This design was run with a modified .lib file in place of the original IHP SG13G2 PDK's. Gate delays, capacitances and power were changed (see the excerpt below), so these are not the results of the original IHP SG13G2. The PDK's .lef, .gds and wire RC files are unchanged.

$ cat config.mk
export PLATFORM = ihp-sg13g2
export DESIGN_NAME = uart16550_axil_fifo
export DESIGN_NICKNAME = d
export VERILOG_FILES = /design/src/rtl/uart16550_pkg.sv /design/src/rtl/uart16550_axil_fifo.sv
export SDC_FILE = /design/constraint.sdc
export NUM_CORES = 1
export LEC_CHECK = 0
export BUFFER_PORTS_ARGS = -buffer_cell sg13g2_buf_4
export CAP_MARGIN = 40
export CORE_ASPECT_RATIO = 1.1
export CORE_UTILIZATION = 33
export DETAILED_ROUTE_END_ITERATION = 8
export LIB_FILES = /design/modified/sg13g2_stdcell_typ_1p20V_25C.lib
export MAX_ROUTING_LAYER = Metal4
export SYNTH_ARGS = -nofsm -noshare
export SYNTH_HDL_FRONTEND = slang
export SYNTH_SLANG_ARGS = --single-unit
export TNS_END_PERCENT = 50
$ cat constraint.sdc
create_clock -name clk -period 1.3 [get_ports clk]
set_input_delay 0.195 -clock clk [delete_from_list [all_inputs] [get_ports clk]]
set_output_delay 0.195 -clock clk [all_outputs]
set_load 0.02 [all_outputs]
$ cat src/rtl/uart16550_pkg.sv
// Shared constants for the UART16550 AXI-Lite data path FIFOs.
//   DWIDTH   data width in bits
//   DEPTH    FIFO depth (power of 2)
//   AWIDTH   pointer width, log2(DEPTH)
//   CAP_FIFO capacity in FIFO mode
//   CAP_CHAR capacity in 16550 character mode (single holding register)
package uart16550_pkg;

  localparam int DWIDTH = 8;
  localparam int DEPTH  = 16;
  localparam int AWIDTH = 4;

  typedef logic [AWIDTH:0]   count_t;
  typedef logic [AWIDTH-1:0] ptr_t;
  typedef logic [DWIDTH-1:0] data_t;

  localparam count_t CAP_FIFO = count_t'(DEPTH);
  localparam count_t CAP_CHAR = count_t'(1);

endpackage

$ cat src/rtl/uart16550_axil_fifo.sv
// First-word-fall-through FIFO with sticky overrun detection, used for the
// TX and RX data paths of the UART16550. In character mode the usable
// capacity drops to a single entry; any change of mode flushes the FIFO.
//
// Ports:
//   clk         clock, rising edge
//   reset_n     asynchronous reset, active HIGH despite the name
//   regmode     1 = character mode (capacity 1), 0 = FIFO mode (capacity 16)
//   idata       write data
//   write       push request
//   odata       head-of-queue data, combinational from storage
//   read        pop request
//   elems       current occupancy 0..16
//   empty       elems == 0
//   full        elems == capacity
//   oeflag      sticky overrun flag
//   clear_flag  synchronous clear of oeflag (an overrun on the same edge wins)
module uart16550_axil_fifo
  import uart16550_pkg::*;
(
  input  logic              clk,
  input  logic              reset_n,
  input  logic              regmode,
  input  logic [DWIDTH-1:0] idata,
  input  logic              write,
  output logic [DWIDTH-1:0] odata,
  input  logic              read,
  output logic [AWIDTH:0]   elems,
  output logic              empty,
  output logic              full,
  output logic              oeflag,
  input  logic              clear_flag
);

  data_t  mem [DEPTH];
  ptr_t   rd_ptr;
  ptr_t   wr_ptr;
  count_t count;
  logic   regmode_q;

  count_t cap;
  logic   is_full;
  logic   is_empty;
  logic   do_pop;
  logic   do_push;
  logic   overrun;
  logic   mode_chg;

  // Capacity follows the registered mode so full/empty never depend
  // combinationally on an input pin.
  always_comb begin
    cap      = regmode_q ? CAP_CHAR : CAP_FIFO;
    is_full  = (count == cap);
    is_empty = (count == '0);
    mode_chg = (regmode != regmode_q);
    do_pop   = read && !is_empty;
    // A pop on the same edge frees a slot, so a write to a full FIFO is
    // accepted when paired with a read.
    do_push  = write && (!is_full || do_pop);
    overrun  = write && is_full && !do_pop;
  end

  // Storage is deliberately not reset.
  always_ff @(posedge clk) begin
    if (do_push && !mode_chg) begin
      mem[wr_ptr] <= idata;
    end
  end

  always_ff @(posedge clk or posedge reset_n) begin
    if (reset_n) begin
      rd_ptr    <= '0;
      wr_ptr    <= '0;
      count     <= '0;
      oeflag    <= 1'b0;
      regmode_q <= 1'b0;
    end else begin
      regmode_q <= regmode;
      if (mode_chg) begin
        // Flush on any mode change; queued traffic on this edge is dropped.
        rd_ptr <= '0;
        wr_ptr <= '0;
        count  <= '0;
      end else begin
        if (do_push) wr_ptr <= wr_ptr + ptr_t'(1);
        if (do_pop)  rd_ptr <= rd_ptr + ptr_t'(1);
        if (do_push && !do_pop)      count <= count + count_t'(1);
        else if (do_pop && !do_push) count <= count - count_t'(1);
      end
      if (overrun && !mode_chg) oeflag <= 1'b1;
      else if (clear_flag)      oeflag <= 1'b0;
    end
  end

  assign odata = mem[rd_ptr];
  assign elems = count;
  assign empty = is_empty;
  assign full  = is_full;

endmodule

$ cat ihp-sg13g2_excerpts/config.mk
# Some lines of ihp-sg13g2/config.mk
# The design's config.mk overrides what is set with ?=.
export DONT_USE_CELLS += \
sg13g2_lgcp_1 \
sg13g2_sighold \
sg13g2_slgcp_1 \
sg13g2_dfrbp_2
export IO_PLACER_V ?= Metal2
export IO_PLACER_H ?= Metal3
export CORE_MARGIN ?= 17.5
export PLACE_DENSITY ?= 0.65
export MIN_ROUTING_LAYER    ?= Metal2
export MAX_ROUTING_LAYER    ?= Metal5
$ cat ihp-sg13g2_excerpts/tech.lef
# Some lines of ihp-sg13g2/lef/sg13g2_tech.lef
LAYER Metal1
  TYPE ROUTING ;
  DIRECTION HORIZONTAL ;
  PITCH 0.42 ;
  WIDTH 0.16 ;
END Metal1
LAYER Metal2
  TYPE ROUTING ;
  DIRECTION VERTICAL ;
  PITCH 0.48 ;
  WIDTH 0.20 ;
END Metal2
LAYER Metal3
  TYPE ROUTING ;
  DIRECTION HORIZONTAL ;
  PITCH 0.42 ;
  WIDTH 0.20 ;
END Metal3
LAYER Metal4
  TYPE ROUTING ;
  DIRECTION VERTICAL ;
  PITCH 0.48 ;
  WIDTH 0.20 ;
END Metal4
LAYER Metal5
  TYPE ROUTING ;
  DIRECTION HORIZONTAL ;
  PITCH 0.42 ;
  WIDTH 0.20 ;
END Metal5
# Some lines of ihp-sg13g2/lef/sg13g2_stdcell.lef
SITE CoreSite
  CLASS CORE ;
  SIZE 0.48 BY 3.78 ;
END CoreSite
$ cat ihp-sg13g2_excerpts/setRC.tcl
# Some lines of ihp-sg13g2/setRC.tcl
# kohm/um and pF/um, for estimates until the routed wires are extracted.
set_layer_rc -layer Metal2 -resistance 2.53519E-03 -capacitance 1.69121E-04
set_layer_rc -layer Metal3 -resistance 1.54329E-03 -capacitance 1.82832E-04
set_layer_rc -layer Metal4 -resistance 6.31424E-04 -capacitance 1.66454E-04
set_layer_rc -layer Metal5 -resistance 6.84051E-04 -capacitance 8.57431E-05
set_wire_rc -signal -resistance 2.07259E-03 -capacitance 1.73072E-04
set_wire_rc -clock -resistance 2.48603E-03 -capacitance 1.44812E-04
$ cat ihp-sg13g2_excerpts/modified/cells.lib
/* Modified .lib (not the original IHP SG13G2 values) */
/* An excerpt, not the whole library; the values are the modified ones that the flow read. It holds,
   for a selection of cell families, the type with the most total area after synthesis of the first
   run. Some cells of the worst setup path after layout of the first run are included. Some of that
   path's arcs have their delay table, with only the index points near the path's slews and loads.
   Where several tables fit an arc's edges, the slowest sets its delay; tables that set no delay on
   this path are left out. Further tables are examples, with their first few index points only.
   Other cells, attributes and tables are omitted. */
/* /design/modified/sg13g2_stdcell_typ_1p20V_25C.lib (modified) */
library (sg13g2_stdcell_typ_1p20V_25C) {
  delay_model : table_lookup;
  capacitive_load_unit (1,pf);
  leakage_power_unit : "1pW";
  time_unit : "1ns";
  voltage_unit : "1V";
  nom_voltage : 1.2;
  power_lut_template (POWER_7x7ds1) {
    variable_1 : input_transition_time;
    variable_2 : total_output_net_capacitance;
  }
  lu_table_template (TIMING_DELAY_7x7ds1) {
    variable_1 : input_net_transition;
    variable_2 : total_output_net_capacitance;
  }
  power_lut_template (passive_POWER_7x1ds1) {
    variable_1 : input_transition_time;
  }
  cell (sg13g2_a21oi_1) {
    area : 9.072;
    cell_leakage_power : 104.174;
    pin (Y) {
      direction : "output";
      function : "!((A1*A2)+B1)";
      timing () {
        related_pin : "A1";
        timing_sense : negative_unate;
        timing_type : combinational;
        cell_rise (TIMING_DELAY_7x7ds1) {
          index_1 ("0.0186, 0.0966");
          index_2 ("0.001, 0.0234, 0.039");
          values ( \
            "0.0267388, 0.101861, 0.15318", \
            "0.0414092, 0.120362, 0.171923" \
          );
        }
      }
    }
    pin (A1) {
      direction : "input";
      capacitance : 0.00304406;
    }
    pin (A2) {
      direction : "input";
      capacitance : 0.00307998;
    }
    pin (B1) {
      direction : "input";
      capacitance : 0.00290707;
    }
  }
  cell (sg13g2_and2_1) {
    area : 9.072;
    cell_leakage_power : 110.088;
    pin (X) {
      direction : "output";
      function : "(A*B)";
      timing () {
        related_pin : "A";
        timing_sense : positive_unate;
        timing_type : combinational;
        cell_rise (TIMING_DELAY_7x7ds1) {
          index_1 ("0.0186, 0.0966");
          index_2 ("0.001, 0.0234, 0.039");
          values ( \
            "0.0616567, 0.125626, 0.16627", \
            "0.0915931, 0.156468, 0.197041" \
          );
        }
      }
    }
    pin (A) {
      direction : "input";
      capacitance : 0.0020849;
    }
    pin (B) {
      direction : "input";
      capacitance : 0.00207962;
    }
  }
  cell (sg13g2_buf_1) {
    area : 7.2576;
    cell_leakage_power : 114.73;
    pin (X) {
      direction : "output";
      function : "A";
    }
    pin (A) {
      direction : "input";
      capacitance : 0.00205968;
    }
  }
  cell (sg13g2_buf_4) {
    area : 14.5152;
    pin (X) {
      direction : "output";
      function : "A";
      timing () {
        related_pin : "A";
        timing_sense : positive_unate;
        timing_type : combinational;
        cell_rise (TIMING_DELAY_7x7ds1) {
          index_1 ("0.0186, 0.0966");
          index_2 ("0.001, 0.0936, 0.156");
          values ( \
            "0.0481866, 0.099601, 0.129536", \
            "0.0765422, 0.128761, 0.15854" \
          );
        }
        cell_fall (TIMING_DELAY_7x7ds1) {
          index_1 ("0.0186, 0.0966, 0.174");
          index_2 ("0.001, 0.0936");
          values ( \
            "0.0424623, 0.0861193", \
            "0.0678947, 0.112237", \
            "0.084677, 0.130438" \
          );
        }
      }
    }
    pin (A) {
      direction : "input";
      capacitance : 0.00336896;
    }
  }
  cell (sg13g2_dfrbpq_1) {
    area : 48.9888;
    cell_leakage_power : 576.883;
    pin (Q) {
      direction : "output";
      function : "IQ";
      timing () {
        related_pin : "CLK";
        timing_sense : non_unate;
        timing_type : rising_edge;
        cell_rise (TIMING_DELAY_7x7ds1) {
          index_1 ("0.0186, 0.0966, 0.174");
          index_2 ("0.0234, 0.039");
          values ( \
            "0.148443, 0.177464", \
            "0.174, 0.2031", \
            "0.191118, 0.22021" \
          );
        }
      }
    }
    pin (CLK) {
      direction : "input";
      capacitance : 0.00271429;
      internal_power () {
        rise_power (passive_POWER_7x1ds1) {
          index_1 ("0.0186, 0.0966, 0.174");
          values ( \
            "0.00972118, 0.00938124, 0.00940447" \
          );
        }
      }
    }
    pin (D) {
      direction : "input";
      capacitance : 0.00139123;
    }
    pin (RESET_B) {
      direction : "input";
      capacitance : 0.00498493;
    }
    ff (IQ,IQN) {
      clear : "RESET_B'";
      clocked_on : "CLK";
      next_state : "D";
    }
  }
  cell (sg13g2_inv_1) {
    area : 5.4432;
    cell_leakage_power : 90.7246;
    pin (Y) {
      direction : "output";
      function : "!(A)";
      timing () {
        related_pin : "A";
        timing_sense : negative_unate;
        timing_type : combinational;
        cell_rise (TIMING_DELAY_7x7ds1) {
          index_1 ("0.0186, 0.0966, 0.174");
          index_2 ("0.001, 0.0234, 0.039");
          values ( \
            "0.0127501, 0.0526361, 0.0794449", \
            "0.0246967, 0.078975, 0.106852", \
            "0.0306648, 0.0998386, 0.130967" \
          );
        }
      }
    }
    pin (A) {
      direction : "input";
      capacitance : 0.00272408;
    }
  }
  cell (sg13g2_mux2_1) {
    area : 18.144;
    cell_leakage_power : 226.632;
    pin (X) {
      direction : "output";
      function : "(!S*A0)+(S*A1)";
      internal_power () {
        related_pin : "S";
        rise_power (POWER_7x7ds1) {
          index_1 ("0.0186, 0.0966");
          index_2 ("0.001, 0.0234, 0.039");
          values ( \
            "0.0116183, 0.0121054, 0.0121406", \
            "0.0115014, 0.0119638, 0.0120386" \
          );
        }
      }
    }
    pin (A0) {
      direction : "input";
      capacitance : 0.00255811;
    }
    pin (A1) {
      direction : "input";
      capacitance : 0.00265384;
    }
    pin (S) {
      direction : "input";
      capacitance : 0.00464629;
    }
  }
  cell (sg13g2_mux4_1) {
    area : 38.1024;
    pin (X) {
      direction : "output";
      function : "(A0*(!S0*!S1))+(A1*(S0*!S1))+(A2*(!S0*S1))+(A3*(S0*S1))";
      timing () {
        related_pin : "A2";
        timing_sense : positive_unate;
        timing_type : combinational;
        cell_fall (TIMING_DELAY_7x7ds1) {
          index_1 ("0.0186, 0.0966");
          index_2 ("0.001, 0.0234");
          values ( \
            "0.120618, 0.178162", \
            "0.143299, 0.200851" \
          );
        }
      }
      timing () {
        related_pin : "S0";
        timing_sense : negative_unate;
        timing_type : combinational;
        when : "(A2 * !A3 * S1)";
        cell_fall (TIMING_DELAY_7x7ds1) {
          index_1 ("0.0186, 0.0966");
          index_2 ("0.001, 0.0234");
          values ( \
            "0.138333, 0.195803", \
            "0.166444, 0.223814" \
          );
        }
      }
    }
    pin (A0) {
      direction : "input";
      capacitance : 0.00255981;
    }
    pin (A1) {
      direction : "input";
      capacitance : 0.00253896;
    }
    pin (A2) {
      direction : "input";
      capacitance : 0.00255857;
    }
    pin (A3) {
      direction : "input";
      capacitance : 0.00261539;
    }
    pin (S0) {
      direction : "input";
      capacitance : 0.00758888;
    }
    pin (S1) {
      direction : "input";
      capacitance : 0.00461661;
    }
  }
  cell (sg13g2_nand3_1) {
    area : 9.072;
    cell_leakage_power : 72.3634;
    pin (Y) {
      direction : "output";
      function : "!(A*B*C)";
      timing () {
        related_pin : "A";
        timing_sense : negative_unate;
        timing_type : combinational;
        cell_rise (TIMING_DELAY_7x7ds1) {
          index_1 ("0.0186, 0.0966, 0.174");
          index_2 ("0.001, 0.0234, 0.039");
          values ( \
            "0.0161397, 0.0563139, 0.0835544", \
            "0.0310553, 0.0833918, 0.111508", \
            "0.0384568, 0.104909, 0.136266" \
          );
        }
      }
    }
    pin (A) {
      direction : "input";
      capacitance : 0.00296616;
    }
    pin (B) {
      direction : "input";
      capacitance : 0.00309977;
    }
    pin (C) {
      direction : "input";
      capacitance : 0.00306855;
    }
  }
  cell (sg13g2_nor3_2) {
    area : 16.3296;
    cell_leakage_power : 165.282;
    pin (Y) {
      direction : "output";
      function : "!(A+B+C)";
      timing () {
        related_pin : "A";
        timing_sense : negative_unate;
        timing_type : combinational;
        cell_rise (TIMING_DELAY_7x7ds1) {
          index_1 ("0.0186, 0.0966, 0.174");
          index_2 ("0.001, 0.0468, 0.078");
          values ( \
            "0.0502707, 0.197649, 0.296517", \
            "0.0683211, 0.217347, 0.316572", \
            "0.079038, 0.232998, 0.332252" \
          );
        }
      }
      internal_power () {
        related_pin : "C";
        rise_power (POWER_7x7ds1) {
          index_1 ("0.0186, 0.0966");
          index_2 ("0.001, 0.0468");
          values ( \
            "0.00688378, 0.00780569", \
            "0.00667336, 0.00727171" \
          );
        }
      }
    }
    pin (A) {
      direction : "input";
      capacitance : 0.00645085;
    }
    pin (B) {
      direction : "input";
      capacitance : 0.00644202;
    }
    pin (C) {
      direction : "input";
      capacitance : 0.00624047;
    }
  }
  cell (sg13g2_o21ai_1) {
    area : 9.072;
    cell_leakage_power : 138.038;
    pin (Y) {
      direction : "output";
      function : "!((A1+A2)*B1)";
      timing () {
        related_pin : "A1";
        timing_sense : negative_unate;
        timing_type : combinational;
        cell_rise (TIMING_DELAY_7x7ds1) {
          index_1 ("0.0186, 0.0966");
          index_2 ("0.001, 0.0234, 0.039");
          values ( \
            "0.0528048, 0.176665, 0.261477", \
            "0.0753252, 0.202265, 0.287301" \
          );
        }
      }
    }
    pin (A1) {
      direction : "input";
      capacitance : 0.00350641;
    }
    pin (A2) {
      direction : "input";
      capacitance : 0.00347422;
    }
    pin (B1) {
      direction : "input";
      capacitance : 0.00333802;
    }
  }
  cell (sg13g2_or3_1) {
    area : 12.7008;
    cell_leakage_power : 98.7576;
    pin (X) {
      direction : "output";
      function : "(A+B+C)";
      timing () {
        related_pin : "A";
        timing_sense : positive_unate;
        timing_type : combinational;
        cell_rise (TIMING_DELAY_7x7ds1) {
          index_1 ("0.0186, 0.0966");
          index_2 ("0.001, 0.0234");
          values ( \
            "0.0342149, 0.0700644", \
            "0.0558843, 0.0919428" \
          );
        }
      }
    }
    pin (A) {
      direction : "input";
      capacitance : 0.00303525;
    }
    pin (B) {
      direction : "input";
      capacitance : 0.00295733;
    }
    pin (C) {
      direction : "input";
      capacitance : 0.0028116;
    }
  }
  cell (sg13g2_tiehi) {
    area : 7.2576;
    cell_leakage_power : 102.196;
    pin (L_HI) {
      direction : "output";
      function : "1";
    }
  }
  cell (sg13g2_xnor2_1) {
    area : 14.5152;
    cell_leakage_power : 274.621;
    pin (Y) {
      direction : "output";
      function : "!(A^B)";
      timing () {
        related_pin : "A";
        timing_sense : non_unate;
        timing_type : combinational;
        cell_rise (TIMING_DELAY_7x7ds1) {
          index_1 ("0.0186, 0.0966");
          index_2 ("0.001, 0.0234, 0.039");
          values ( \
            "0.0407971, 0.139811, 0.20726", \
            "0.0614534, 0.163937, 0.231659" \
          );
        }
      }
    }
    pin (A) {
      direction : "input";
      capacitance : 0.00466609;
    }
    pin (B) {
      direction : "input";
      capacitance : 0.0042233;
    }
  }
}
(results with the modified .lib)
== The excerpt's cells in the synthesized netlist of the first run ==
Cells by type
  dfrbpq_1: count 143, area 7005.4 um^2
  mux2_1: count 139, area 2522.0 um^2
  mux4_1: count 35, area 1333.6 um^2
  nor3_2: count 17, area 277.6 um^2
  nand3_1: count 22, area 199.6 um^2
  buf_1: count 26, area 188.7 um^2
  a21oi_1: count 12, area 108.9 um^2
  o21ai_1: count 12, area 108.9 um^2
  buf_4: count 5, area 72.6 um^2
  and2_1: count 7, area 63.5 um^2
  xnor2_1: count 4, area 58.1 um^2
  or3_1: count 4, area 50.8 um^2
  inv_1: count 5, area 27.2 um^2
  tiehi: count 1, area 7.3 um^2
  types not in the excerpt (16): count 78, area 843.6 um^2
  total: count 510, area 12867.6 um^2

== Cell delays on the worst setup path of the routed design of the first run ==
Loads are pin plus wire capacitance. Wire resistance can move a delay away from a plain table lookup.
Start of the path
  path kind: reg2out
  launch clock arrival: 0.2240 ns
Arc by arc
  dfrbpq_1: arc CLK to Q, edges rise to rise, input wire delay 0.0000 ns, input slew 0.0164 ns, output load 0.0287 pF, cell delay 0.1574 ns
  buf_4: arc A to X, edges rise to rise, input wire delay 0.0003 ns, input slew 0.0819 ns, output load 0.1001 pF, cell delay 0.1237 ns
  buf_4: arc A to X, edges rise to rise, input wire delay 0.0045 ns, input slew 0.0760 ns, output load 0.0912 pF, cell delay 0.1187 ns
  mux4_1: arc S0 to X, edges rise to fall, input wire delay 0.0011 ns, input slew 0.0722 ns, output load 0.0068 pF, cell delay 0.1724 ns
  mux4_1: arc A2 to X, edges fall to fall, input wire delay 0.0001 ns, input slew 0.0343 ns, output load 0.0099 pF, cell delay 0.1480 ns
  buf_4: arc A to X, edges fall to fall, input wire delay 0.0002 ns, input slew 0.0429 ns, output load 0.0221 pF, cell delay 0.0602 ns
At the end point
  arrival: 1.0109 ns
  data required time: 1.1050 ns
  setup slack: 0.0941 ns

(results with the modified .lib)
==> insert_results.sql, run 1 <==
INSERT INTO impl_metrics (metric_group, metric, value, unit) VALUES
('global_routing', 'grt_first_pass_wirelength', '33600', 'um'),
('route', 'wl', '21170', 'um'),
('timing', 'fanout_violations', '1', ''),
('final_layout', 'diodes', '0', ''),
('global_routing', 'grtUsageTotal', '7.556', '%'),
('status', 'outcome', 'complete, but fails checks', ''),
('clock_network', 'clk_path_buf_depth', '3', ''),
('clock_network', 'clock_network_latency_to_the_later_pin_of_the_worst_skew_pair', '0.23', 'ns'),
('synth', 'synthDistinctLibCells', '30', ''),
('worst_hold_path', 'min_to', 'regmode_q$_DFF_PP0_', ''),
('clock_network', 'postCtsSetupBuffers', '0', ''),
('floorplanning', 'num_rows', '54', ''),
('power_and_ir_drop', 'ir_worst_vdd', '8728', 'uV'),
('synth', 'synthCells', '510', ''),
('worst_hold_path', 'timing.hold.worst.start', 'regmode', ''),
('floorplanning', 'die-width', '223.3', 'um'),
('worst_setup_path', 'critical_path.startpoint_type', 'flop', ''),
('timing', 'final.period_utilization', '92.76', '%'),
('timing', 'grt_setup_unrepaired', 'false', ''),
('placement', 'routabilityCongestion', '0.6168', ''),
('clock_network', 'cts_tree', 'built', ''),
('floorplanning', 'start_util', '33.59', '%'),
('clock_network', 'cts_max_level', '5', ''),
('global_routing', 'via_count_of_the_first_global_routing_pass', '4743', ''),
('timing', 'timing.final.hold_violations', '0', ''),
('floorplanning', 'number_of_placed_i_o_pins', '30', ''),
('worst_setup_path', 'worstPathBufferInverterCount', '3', ''),
('worst_setup_path', 'r2r_slack', '0.25', 'ns'),
('route', 'count_of_vias_placed_by_the_detailed_router', '4281', ''),
('worst_setup_path', 'crit_path_max_fanout', '8', ''),
('synth', 'netlist_area', '12870', 'um2'),
('worst_setup_path', 'crit_chain', 'buf_4 -> buf_4 -> mux4_1 -> mux4_1 -> buf_4', ''),
('route', 'remaining_drc_errors', '0', ''),
('final_layout', 'finalCoreUtilization', '41.16', '%'),
('clock_network', 'clkSinkCount', '143', ''),
('synth', 'leading_cell_types_by_total_area_after_synthesis', 'dfrbpq_1, mux2_1, mux4_1, nor3_2, nand3_1', ''),
('status', 'failed_checks', 'max-fanout violations', ''),
('worst_setup_path', 'critical_path_rt', '1.11', 'ns'),
('final_layout', 'fillCellCount', '2240', ''),
('worst_setup_path', 'r2r-end', 'mem[7][0]$_DFFE_PP_', ''),
('worst_hold_path', 'number_of_stages_on_the_worst_hold_path', '1', ''),
('global_routing', 'grt_remaining_overflow', '0', ''),
('synth', 'synthDominantCellAreaShare', '54.44', '%'),
('synth', 'sequential_cell_area_fraction_in_the_yosys_report', '54.44', '%'),
('route', 'drtAntennaViolNets', '0', ''),
('global_routing', 'antenna_violations_before_repair', '0', ''),
('timing', 'setup_violations', '0', ''),
('floorplanning', 'core_area', '38310', 'um2'),
('timing', 'clock-skew-final', '0.006310', 'ns'),
('worst_setup_path', 'crit_path_end_kind', 'output port', ''),
('timing', 'achievable-frequency', '829.3', 'MHz'),
('route', 'drtPass1Iterations', '6', ''),
('power_and_ir_drop', 'p_leak', '2.523', 'uW'),
('synth', 'synthesis.yosys.warnings', '1', ''),
('final_layout', 'area_delta_synth_final', '22.55', '%'),
('power_and_ir_drop', 'pwr_density_cell', '885.2', 'nW/um2'),
('synth', 'synth.avg_cell_area', '25.23', 'um2'),
('worst_setup_path', 'cp_slowest_stage_delay', '0.17', 'ns'),
('placement', 'io_buffer_count', '29', ''),
('clock_network', 'clock_root_buffer', 'buf_8', ''),
('clock_network', 'clkSlewWorstSetupHoldPaths', '0.02', 'ns'),
('clock_network', 'hold_buffer_count_at_cts', '0', ''),
('worst_setup_path', 'worst_ep_arrival_time', '1.01', 'ns'),
('route', 'detail_route.iter0.violations', '232', ''),
('worst_setup_path', 'r2r-start', 'regmode_q$_DFF_PP0_', ''),
('worst_setup_path', 'cpLargestDelayFamily', 'multiplexers', ''),
('route', 'via_per_inst', '5.754', ''),
('worst_setup_path', 'crit_path_top_delay_cell', 'mux4_1', ''),
('worst_setup_path', 'worstSetupPathType', 'reg -> out', ''),
('synth', 'synth.largest_area_cell', 'dfrbpq_1', ''),
('floorplanning', 'floorplan.die_area', '54060', 'um2');
cells in the mapped netlist (all sizes together):
library cell / instances
dfrbpq: 143
mux2: 139
buf: 50
mux4: 35
nand3: 22
nor3: 22
nor2: 18
a21oi: 12
o21ai: 12
nor2b: 10
nand2: 8
and2: 7
inv: 6
or3: 4
xnor2: 4
a22oi: 3
nand3b: 3
xor2: 3
a21o: 2
nand2b: 2
nand4: 2
and3: 1
or2: 1
tiehi: 1
cell type report:
type	instances	area, um2	area share (%)
Timing Repair Buffer	93	965.3	6.121
Multi-Input combinational cell	310	5249	33.29
Tie cell	128	929.0	5.891
Clock buffer	49	1504	9.539
Inverter	6	34.47	0.2186
Sequential cell	143	7005	44.43
Clock inverter	15	81.65	0.5178
cell families (layout without fill, tap and decap cells):
family | Yosys count | in the layout | share of synthesized area (%)
buf+inv | 56 | 163 | 4.710
mux | 174 | 174 | 29.96
compound gates | 29 | 29 | 2.142
simple gates | 100 | 100 | 7.896
other cells | 1 | 128 | 0.05640
xor+xnor | 7 | 7 | 0.7896
flops | 143 | 143 | 54.44
layout by cell type, fill, tap and decap left out, drive strengths merged:
master / instances
a21o: 2
a21oi: 12
a22oi: 3
and2: 7
and3: 1
buf: 142
dfrbpq: 143
inv: 21
mux2: 139
mux4: 35
nand2: 8
nand2b: 2
nand3: 22
nand3b: 3
nand4: 2
nor2: 18
nor2b: 10
nor3: 22
o21ai: 12
or2: 1
or3: 4
tiehi: 128
xnor2: 4
xor2: 3
metal layers:
metal   vias up  GRT usage [%]  wire [um]  share of wire [%]
Metal3       41          8.624       9370                 44
Metal4        0              0        188               0.89
Metal5        -              -          0                  0
Metal2     1906          13.71      11610                 55
Metal1     2334              -          -                  -
sequential cells by signal (all words and copies together) (netlist names):
name       count
oeflag         1
rd_ptr         4
wr_ptr         4
elems          5
regmode_q      1
mem          128
stage by stage:
| step | total power (uW) | hold slack [ns] | cell area, um2 | std cells | setup slack [ns] |
|---|---|---|---|---|---|
| floorplan | 8675 | 0.1989 | 13790 | 637 | 0.3489 |
| global route | 14470 | 0.009982 | 15770 | 744 | 0.008175 |
| CTS | 14060 | 0.01169 | 15770 | 744 | 0.04656 |
| detailed placement | 9314 | 0.2000 | 14180 | 680 | 0.1904 |
| global placement | 9296 | 0.1908 | 14180 | 680 | 0.2125 |
| finish | 13960 | 0.03477 | 15770 | 744 | 0.09410 |
worst reg2reg max path, stage delays in order (launching register included):
cell,delay [ns]
dfrbpq_1,0.16
xnor2_1,0.17
buf_1,0.11
buf_2,0.08
nand3_1,0.06
nor3_2,0.06
buf_1,0.18
mux2_1,0.15
how the worst max path moves through the flow:
stage	start	slack [ns]	end
global route	rd_ptr[0]$_DFFE_PP0P_	0.008	odata[6]
finish	rd_ptr[0]$_DFFE_PP0P_	0.09	odata[5]
global placement	regmode	0.21	mem[6][5]$_DFFE_PP_
CTS	rd_ptr[0]$_DFFE_PP0P_	0.05	odata[6]
detailed placement	regmode	0.19	mem[6][7]$_DFFE_PP_
floorplan	rd_ptr[0]$_DFFE_PP0P_	0.35	odata[1]
where the power goes:
group	total [uW]	internal, uW	switching [uW]
Combinational	3170	2080	1090
Sequential	6070	5880	198
Clock	4710	3190	1520
Power figures use the tool's default switching activity.
==> inputs of run 2 (changes only) <==
- CORE_ASPECT_RATIO: 1.1 -> 0.7
(results with the modified .lib)
==> insert_results.sql, run 2 (synthesis results as in run 1) <==
INSERT INTO impl_metrics (metric_group, metric, value, unit) VALUES
('status', 'outcome', 'complete, but fails checks', ''),
('status', 'failed_checks', 'max-fanout violations', ''),
('power_and_ir_drop', 'cell_internal_pwr', '11140', 'uW'),
('clock_network', 'postCtsSetupBuffers', '0', ''),
('clock_network', 'clock_network_latency_to_the_later_pin_of_the_worst_skew_pair', '0.23', 'ns'),
('clock_network', 'clk_path_buf_depth', '3', ''),
('final_layout', 'fraction_of_final_layout_cells_sized_beyond_drive_strength_1', '14.60', '%'),
('clock_network', 'cts_max_level', '5', ''),
('power_and_ir_drop', 'power_share_of_the_sequential_group', '43.4', '%'),
('timing', 'achievable-frequency', '825.2', 'MHz'),
('global_routing', 'antenna_violations_before_repair', '0', ''),
('clock_network', 'numCtsBuffers', '49', ''),
('floorplanning', 'number_of_placed_i_o_pins', '30', ''),
('floorplanning', 'dieHeight', '200.2', 'um'),
('worst_setup_path', 'cp_slowest_stage_delay', '0.20', 'ns'),
('power_and_ir_drop', 'totalPowerFinal', '14010', 'uW'),
('timing', 'fanout_violations', '1', ''),
('route', 'wl', '21900', 'um'),
('worst_setup_path', 'critical_path.startpoint_type', 'flop', ''),
('global_routing', 'via_count_of_the_first_global_routing_pass', '4678', ''),
('timing', 'timing_worst_slew_pin_value', '0.3779', 'ns'),
('worst_setup_path', 'critical_path_rt', '1.11', 'ns'),
('worst_setup_path', 'crit_chain', 'buf_2 -> mux4_1 -> mux2_1 -> nand2_1 -> o21ai_1 -> buf_4', ''),
('worst_setup_path', 'crit_path_cell_count', '6', ''),
('final_layout', 'largest_register_ffs', '128', ''),
('placement', 'routabilityCongestion', '0.5371', ''),
('timing', 'setup_violations', '0', ''),
('timing', 'finalWorstPathRequiredPeriod', '1.212', 'ns'),
('route', 'drtAntennaViolNets', '0', ''),
('route', 'routedWlPerCell', '29.87', 'um'),
('floorplanning', 'num_rows', '43', ''),
('power_and_ir_drop', 'p_leak', '2.532', 'uW'),
('worst_setup_path', 'cpLargestDelayFamily', 'multiplexers', ''),
('power_and_ir_drop', 'p_sw_share', '20.48', '%'),
('final_layout', 'register_with_the_most_flip_flops', 'mem', ''),
('timing', 'totalNegativeSetupSlack', '0', 'ns'),
('timing', 'maxSlewHeadroom', '84.93', '%'),
('placement', 'io_buffer_count', '29', ''),
('route', 'count_of_vias_placed_by_the_detailed_router', '4300', ''),
('power_and_ir_drop', 'power_switching', '2869', 'uW'),
('global_routing', 'grt_remaining_overflow', '0', ''),
('route', 'detail_route.iter0.violations', '158', ''),
('timing', 'timing_max_transition_violations_final', '0', ''),
('power_and_ir_drop', 'pwr_density_cell', '895.2', 'nW/um2'),
('power_and_ir_drop', 'ir_worst_vdd', '8416', 'uV'),
('placement', 'hpwlAfterDp', '15630', 'um'),
('clock_network', 'clkSinkCount', '143', ''),
('run', 'max_cap_viol_count', '0', ''),
('timing', 'timing.final.hold_violations', '0', ''),
('route', 'via_per_inst', '5.866', ''),
('worst_setup_path', 'crit_path_max_fanout', '8', ''),
('final_layout', 'fillCellCount', '2249', ''),
('floorplanning', 'n_tap_cell', '0', ''),
('worst_setup_path', 'crit_path_top_delay_cell', 'mux4_1', ''),
('clock_network', 'hold_buffer_count_at_cts', '0', ''),
('power_and_ir_drop', 'power_frac_comb', '22.7', '%'),
('power_and_ir_drop', 'clk_pwr_share', '34.0', '%'),
('worst_hold_path', 'holdCritPathClass', 'in -> reg', ''),
('floorplanning', 'core_area', '38310', 'um2'),
('clock_network', 'clkSlewWorstSetupHoldPaths', '0.02', 'ns'),
('route', 'detailroute.wirelength.metal3', '10690', 'um'),
('worst_hold_path', 'number_of_stages_on_the_worst_hold_path', '1', ''),
('worst_setup_path', 'worst_ep_arrival_time', '1.02', 'ns'),
('floorplanning', 'start_util', '33.59', '%'),
('floorplanning', 'floorplan.die_area', '54260', 'um2'),
('timing', 'grt_setup_unrepaired', 'false', ''),
('final_layout', 'layout.cells.most_common', 'dfrbpq_1', ''),
('global_routing', 'grtUsageTotal', '7.710', '%'),
('final_layout', 'design.final.nets', '734', ''),
('worst_setup_path', 'crit_path_end_kind', 'output port', ''),
('final_layout', 'diodes', '0', ''),
('route', 'topRoutingLayerUsed', 'Metal4', ''),
('global_routing', 'pin_count_of_the_biggest_net_entering_global_routing', '17', ''),
('worst_setup_path', 'worst-r2r-cell-count', '8', ''),
('clock_network', 'cts_tree', 'built', ''),
('global_routing', 'grt_first_pass_wirelength', '33860', 'um'),
('route', 'metal4_wirelength', '323', 'um'),
('route', 'remaining_drc_errors', '0', ''),
('route', 'drtPass1Iterations', '4', ''),
('timing', 'final.period_utilization', '93.22', '%'),
('clock_network', 'clock_root_buffer', 'buf_8', ''),
('final_layout', 'layout.cells.most_common_list', 'dfrbpq_1, mux2_1, tiehi, buf_1, mux4_1', ''),
('worst_setup_path', 'worstSetupPathType', 'reg -> out', ''),
('timing', 'clock-skew-final', '0.005700', 'ns'),
('worst_setup_path', 'worstPathBufferInverterCount', '2', ''),
('route', 'wl_metal2', '10890', 'um'),
('final_layout', 'area_delta_synth_final', '21.62', '%'),
('floorplanning', 'die-width', '271.0', 'um');
==> run 2: layer usage <==
metal	vias to the layer above	global-route usage (%)
Metal1	2310	-
Metal2	1938	12.62
Metal3	52	9.820
Metal4	0	0.08871
Metal5	-	-
==> run 2: power by group through the flow <==
stage	Combinational (uW)	Clock, uW	Sequential, uW
final	3170	4760	6080
after global routing	3370	5010	6120
after CTS	3190	4790	6080
after detailed placement	3180	0	6110
after global placement	3180	0	6110
after floorplan	2640	0	6040
==> run 2: repair_timing <==
| action | in CTS | in global routing |
|---|---|---|
| endpoints found under the hold margin | 0 | 0 |
| gates resized for setup | 0 | 1 |
| setup endpoints to repair | 0 | 1 |
==> run 2: cell type report <==
class | count | area, um2 | share of cell area (%)
tie cells | 128 | 929.0 | 5.936
repair buffers | 82 | 845.5 | 5.403
clock buffers | 49 | 1504 | 9.612
multi-input cells | 310 | 5249 | 33.54
flip-flops and latches | 143 | 7005 | 44.77
clock inverters | 15 | 81.65 | 0.5217
inverters | 6 | 34.47 | 0.2203
==> run 2: stage by stage <==
step	util (%)	hold WS (ns)	instances	cell area, um2	setup slack, ns
finish	40.85	0.03188	733	15650	0.08814
floorplan	-	0.1989	637	13790	0.3489
CTS	40.83	0.009413	733	15640	0.02574
global route	40.85	0.007440	733	15650	0.004598
global placement	36.69	0.1921	669	14050	0.1805
detailed placement	36.69	0.1939	669	14050	0.1570
==> run 2: path summary, 6_finish.rpt <==
kind                                       startpoint                     to  slack, ns
min in group asynchronous                     reset_n  wr_ptr[1]$_DFFE_PP0P_       0.14
worst max register to register   elems[0]$_DFFE_PP0P_    mem[7][4]$_DFFE_PP_       0.17
max in group asynchronous                     reset_n  rd_ptr[0]$_DFFE_PP0P_       0.98
worst min-delay path                          regmode    regmode_q$_DFF_PP0_       0.03
worst max-delay path            rd_ptr[0]$_DFFE_PP0P_               odata[0]       0.09
worst min register to register     oeflag$_DFFE_PP0P_     oeflag$_DFFE_PP0P_       0.20
==> inputs of run 3 (changes only) <==
- clock period: 1.3 -> 1.05 ns (I/O delays scaled with it)
(results with the modified .lib)
==> insert_results.sql, run 3 (synthesis results as in run 1) <==
INSERT INTO impl_metrics (metric_group, metric, value, unit) VALUES
('clock_network', 'clock_network_latency_to_the_later_pin_of_the_worst_skew_pair', '0.23', 'ns'),
('route', 'drtAntennaViolNets', '0', ''),
('final_layout', 'area_delta_synth_final', '26.02', '%'),
('timing', 'timing_max_transition_violations_final', '0', ''),
('final_layout', 'fraction_of_final_layout_cells_sized_beyond_drive_strength_1', '18.16', '%'),
('worst_hold_path', 'number_of_stages_on_the_worst_hold_path', '2', ''),
('status', 'outcome', 'complete, but fails checks', ''),
('timing', 'setup_violations', '5', ''),
('timing', 'timing.final.ws_setup', '-0.03589', 'ns'),
('timing', 'final.period_utilization', '103.4', '%'),
('route', 'wl', '22850', 'um'),
('timing', 'achievable-frequency', '920.9', 'MHz'),
('route', 'routedWlPerCell', '30.07', 'um'),
('floorplanning', 'core_area', '38310', 'um2'),
('worst_setup_path', 'r2r-start', 'wr_ptr[3]$_DFFE_PP0P_', ''),
('global_routing', 'grt_remaining_overflow', '0', ''),
('timing', 'timing_worst_slew_pin_value', '0.3704', 'ns'),
('worst_setup_path', 'worstSetupPathType', 'reg -> out', ''),
('global_routing', 'antenna_violations_before_repair', '0', ''),
('power_and_ir_drop', 'ir_worst_vdd', '8635', 'uV'),
('final_layout', 'largest_register_ffs', '128', ''),
('route', 'via_per_inst', '5.747', ''),
('timing', 'grt_setup_unrepaired', 'true', ''),
('worst_setup_path', 'critical_path.startpoint_type', 'flop', ''),
('global_routing', 'via_count_of_the_first_global_routing_pass', '4977', ''),
('clock_network', 'numCtsBuffers', '49', ''),
('power_and_ir_drop', 'pwr_density_cell', '1095', 'nW/um2'),
('worst_setup_path', 'critical_path_rt', '0.89', 'ns'),
('final_layout', 'diodes', '0', ''),
('timing', 'maxSlewHeadroom', '85.23', '%'),
('global_routing', 'pin_count_of_the_biggest_net_entering_global_routing', '17', ''),
('final_layout', 'final_cell_area', '16220', 'um2'),
('route', 'drtPass1Iterations', '4', ''),
('final_layout', 'design.final.nets', '761', ''),
('timing', 'totalNegativeSetupSlack', '-0.1134', 'ns'),
('floorplanning', 'die-width', '271.0', 'um'),
('clock_network', 'clk_path_buf_depth', '3', ''),
('route', 'count_of_vias_placed_by_the_detailed_router', '4368', ''),
('placement', 'io_buffer_count', '29', ''),
('timing', 'timing.final.hold_violations', '0', ''),
('floorplanning', 'dieHeight', '200.2', 'um'),
('timing', 'finalWorstPathRequiredPeriod', '1.086', 'ns'),
('timing', 'clock-skew-final', '0.01376', 'ns'),
('worst_setup_path', 'r2r-end', 'mem[11][2]$_DFFE_PP_', ''),
('final_layout', 'register_with_the_most_flip_flops', 'mem', ''),
('global_routing', 'grt_first_pass_wirelength', '35240', 'um'),
('worst_hold_path', 'holdCritPathClass', 'in -> reg', ''),
('clock_network', 'cts_tree', 'built', ''),
('final_layout', 'layout.cells.most_common', 'dfrbpq_1', ''),
('placement', 'routabilityCongestion', '0.5388', ''),
('run', 'max_cap_viol_count', '0', ''),
('worst_setup_path', 'r2r_slack', '0.11', 'ns'),
('placement', 'dpl_cell_area', '14350', 'um2'),
('worst_setup_path', 'crit_path_max_fanout', '8', ''),
('placement', 'place_inst', '687', ''),
('final_layout', 'stdcell_count', '760', ''),
('clock_network', 'clock_root_buffer', 'buf_8', ''),
('worst_hold_path', 'timing.hold.worst.start', 'idata[6]', ''),
('global_routing', 'grtUsageTotal', '8.027', '%'),
('worst_setup_path', 'worst_ep_arrival_time', '0.93', 'ns'),
('final_layout', 'layout.cells.most_common_list', 'dfrbpq_1, mux2_1, tiehi, buf_8, buf_1', ''),
('timing', 'fanout_violations', '1', ''),
('worst_setup_path', 'crit_path_end_kind', 'output port', ''),
('worst_hold_path', 'min_to', 'mem[1][6]$_DFFE_PP_', ''),
('worst_setup_path', 'worst-r2r-cell-count', '4', ''),
('floorplanning', 'start_util', '33.59', '%'),
('route', 'remaining_drc_errors', '0', ''),
('floorplanning', 'n_tap_cell', '0', ''),
('placement', 'hpwlAfterDp', '16540', 'um'),
('clock_network', 'cts_max_level', '5', ''),
('timing', 'holdWs', '0.06312', 'ns'),
('clock_network', 'clkSlewWorstSetupHoldPaths', '0.02', 'ns'),
('route', 'detail_route.iter0.violations', '137', ''),
('power_and_ir_drop', 'p_leak', '2.480', 'uW'),
('floorplanning', 'floorplan.die_area', '54260', 'um2'),
('floorplanning', 'number_of_placed_i_o_pins', '30', ''),
('floorplanning', 'num_rows', '43', ''),
('clock_network', 'clkSinkCount', '143', ''),
('status', 'failed_checks', 'max-fanout violations, negative setup slack', '');
[run 3: cell count changes in the layout (fill, tap and decap cells not counted), moves of 2 or more]
cell / before / now
buf_8: 34 / 44
nand2_2: 0 / 3
dlygate4sd3_1: 0 / 2
buf_16: 16 / 19
a21oi_2: 0 / 2
buf_1: 42 / 44
buf_4: 30 / 35
buf_2: 9 / 14
dfrbpq_2: 0 / 2
a21oi_1: 12 / 10
dfrbpq_1: 143 / 141
nand2_1: 8 / 5
[run 3: layer usage]
layer / GRT usage (%) / up-vias / wire [um]
Metal5: - / - / 0
Metal4: 0.06452 / 0 / 92
Metal3: 10.52 / 26 / 11530
Metal2: 12.78 / 1975 / 11230
Metal1: - / 2367 / -
[run 3: layout make-up]
cell class	instances	area, um2
repair buffers	109	1383
flip-flops and latches	143	7009
fillers	2235	22090
multi-input cells	310	5274
clock buffers	49	1504
clock inverters	15	81.65
inverters	6	34.47
tie cells	128	929.0
[run 3: power by group]
group	switching, uW	internal [uW]	total (uW)
clock	1900	3950	5850
combinational	1490	2890	4380
sequential	250	7280	7530
[run 3: stage by stage]
step	util, %	total power, uW	setup WS, ns
after detailed placement	37.46	11620	0.1133
after floorplan	-	10740	0.1364
after CTS	42.17	17800	-0.05846
after global routing	42.33	18430	-0.1145
after global placement	37.46	11600	0.1087
final	42.33	17760	-0.03589
[run 3: worst max path at each step]
stage                          start  cells after the start              endpoint  slack (ns)
2_1_floorplan  rd_ptr[0]$_DFFE_PP0P_                      5              odata[1]        0.14
3_3_place_gp                 regmode                      8  mem[13][4]$_DFFE_PP_        0.11
3_5_place_dp                 regmode                      8  mem[14][3]$_DFFE_PP_        0.11
4_1_cts        rd_ptr[0]$_DFFE_PP0P_                      7              odata[3]       -0.06
5_1_grt        rd_ptr[0]$_DFFE_PP0P_                      7              odata[7]       -0.11
6_report       rd_ptr[0]$_DFFE_PP0P_                      7              odata[2]       -0.04
[run 3: worst max-delay path: stages, from the launching register on]
cell	delay [ns]
dfrbpq_2	0.13
buf_1	0.06
buf_8	0.06
mux4_1	0.14
nor2b_2	0.07
a21oi_2	0.02
o21ai_1	0.12
buf_4	0.10
[run 3: timing repair]
action	4_1_cts	5_1_grt
pin swaps	3	2
hold buffers	1	1
setup buffers	7	0
setup endpoints to repair	8	8
endpoints found under the hold margin	1	1
gates resized for setup	17	6
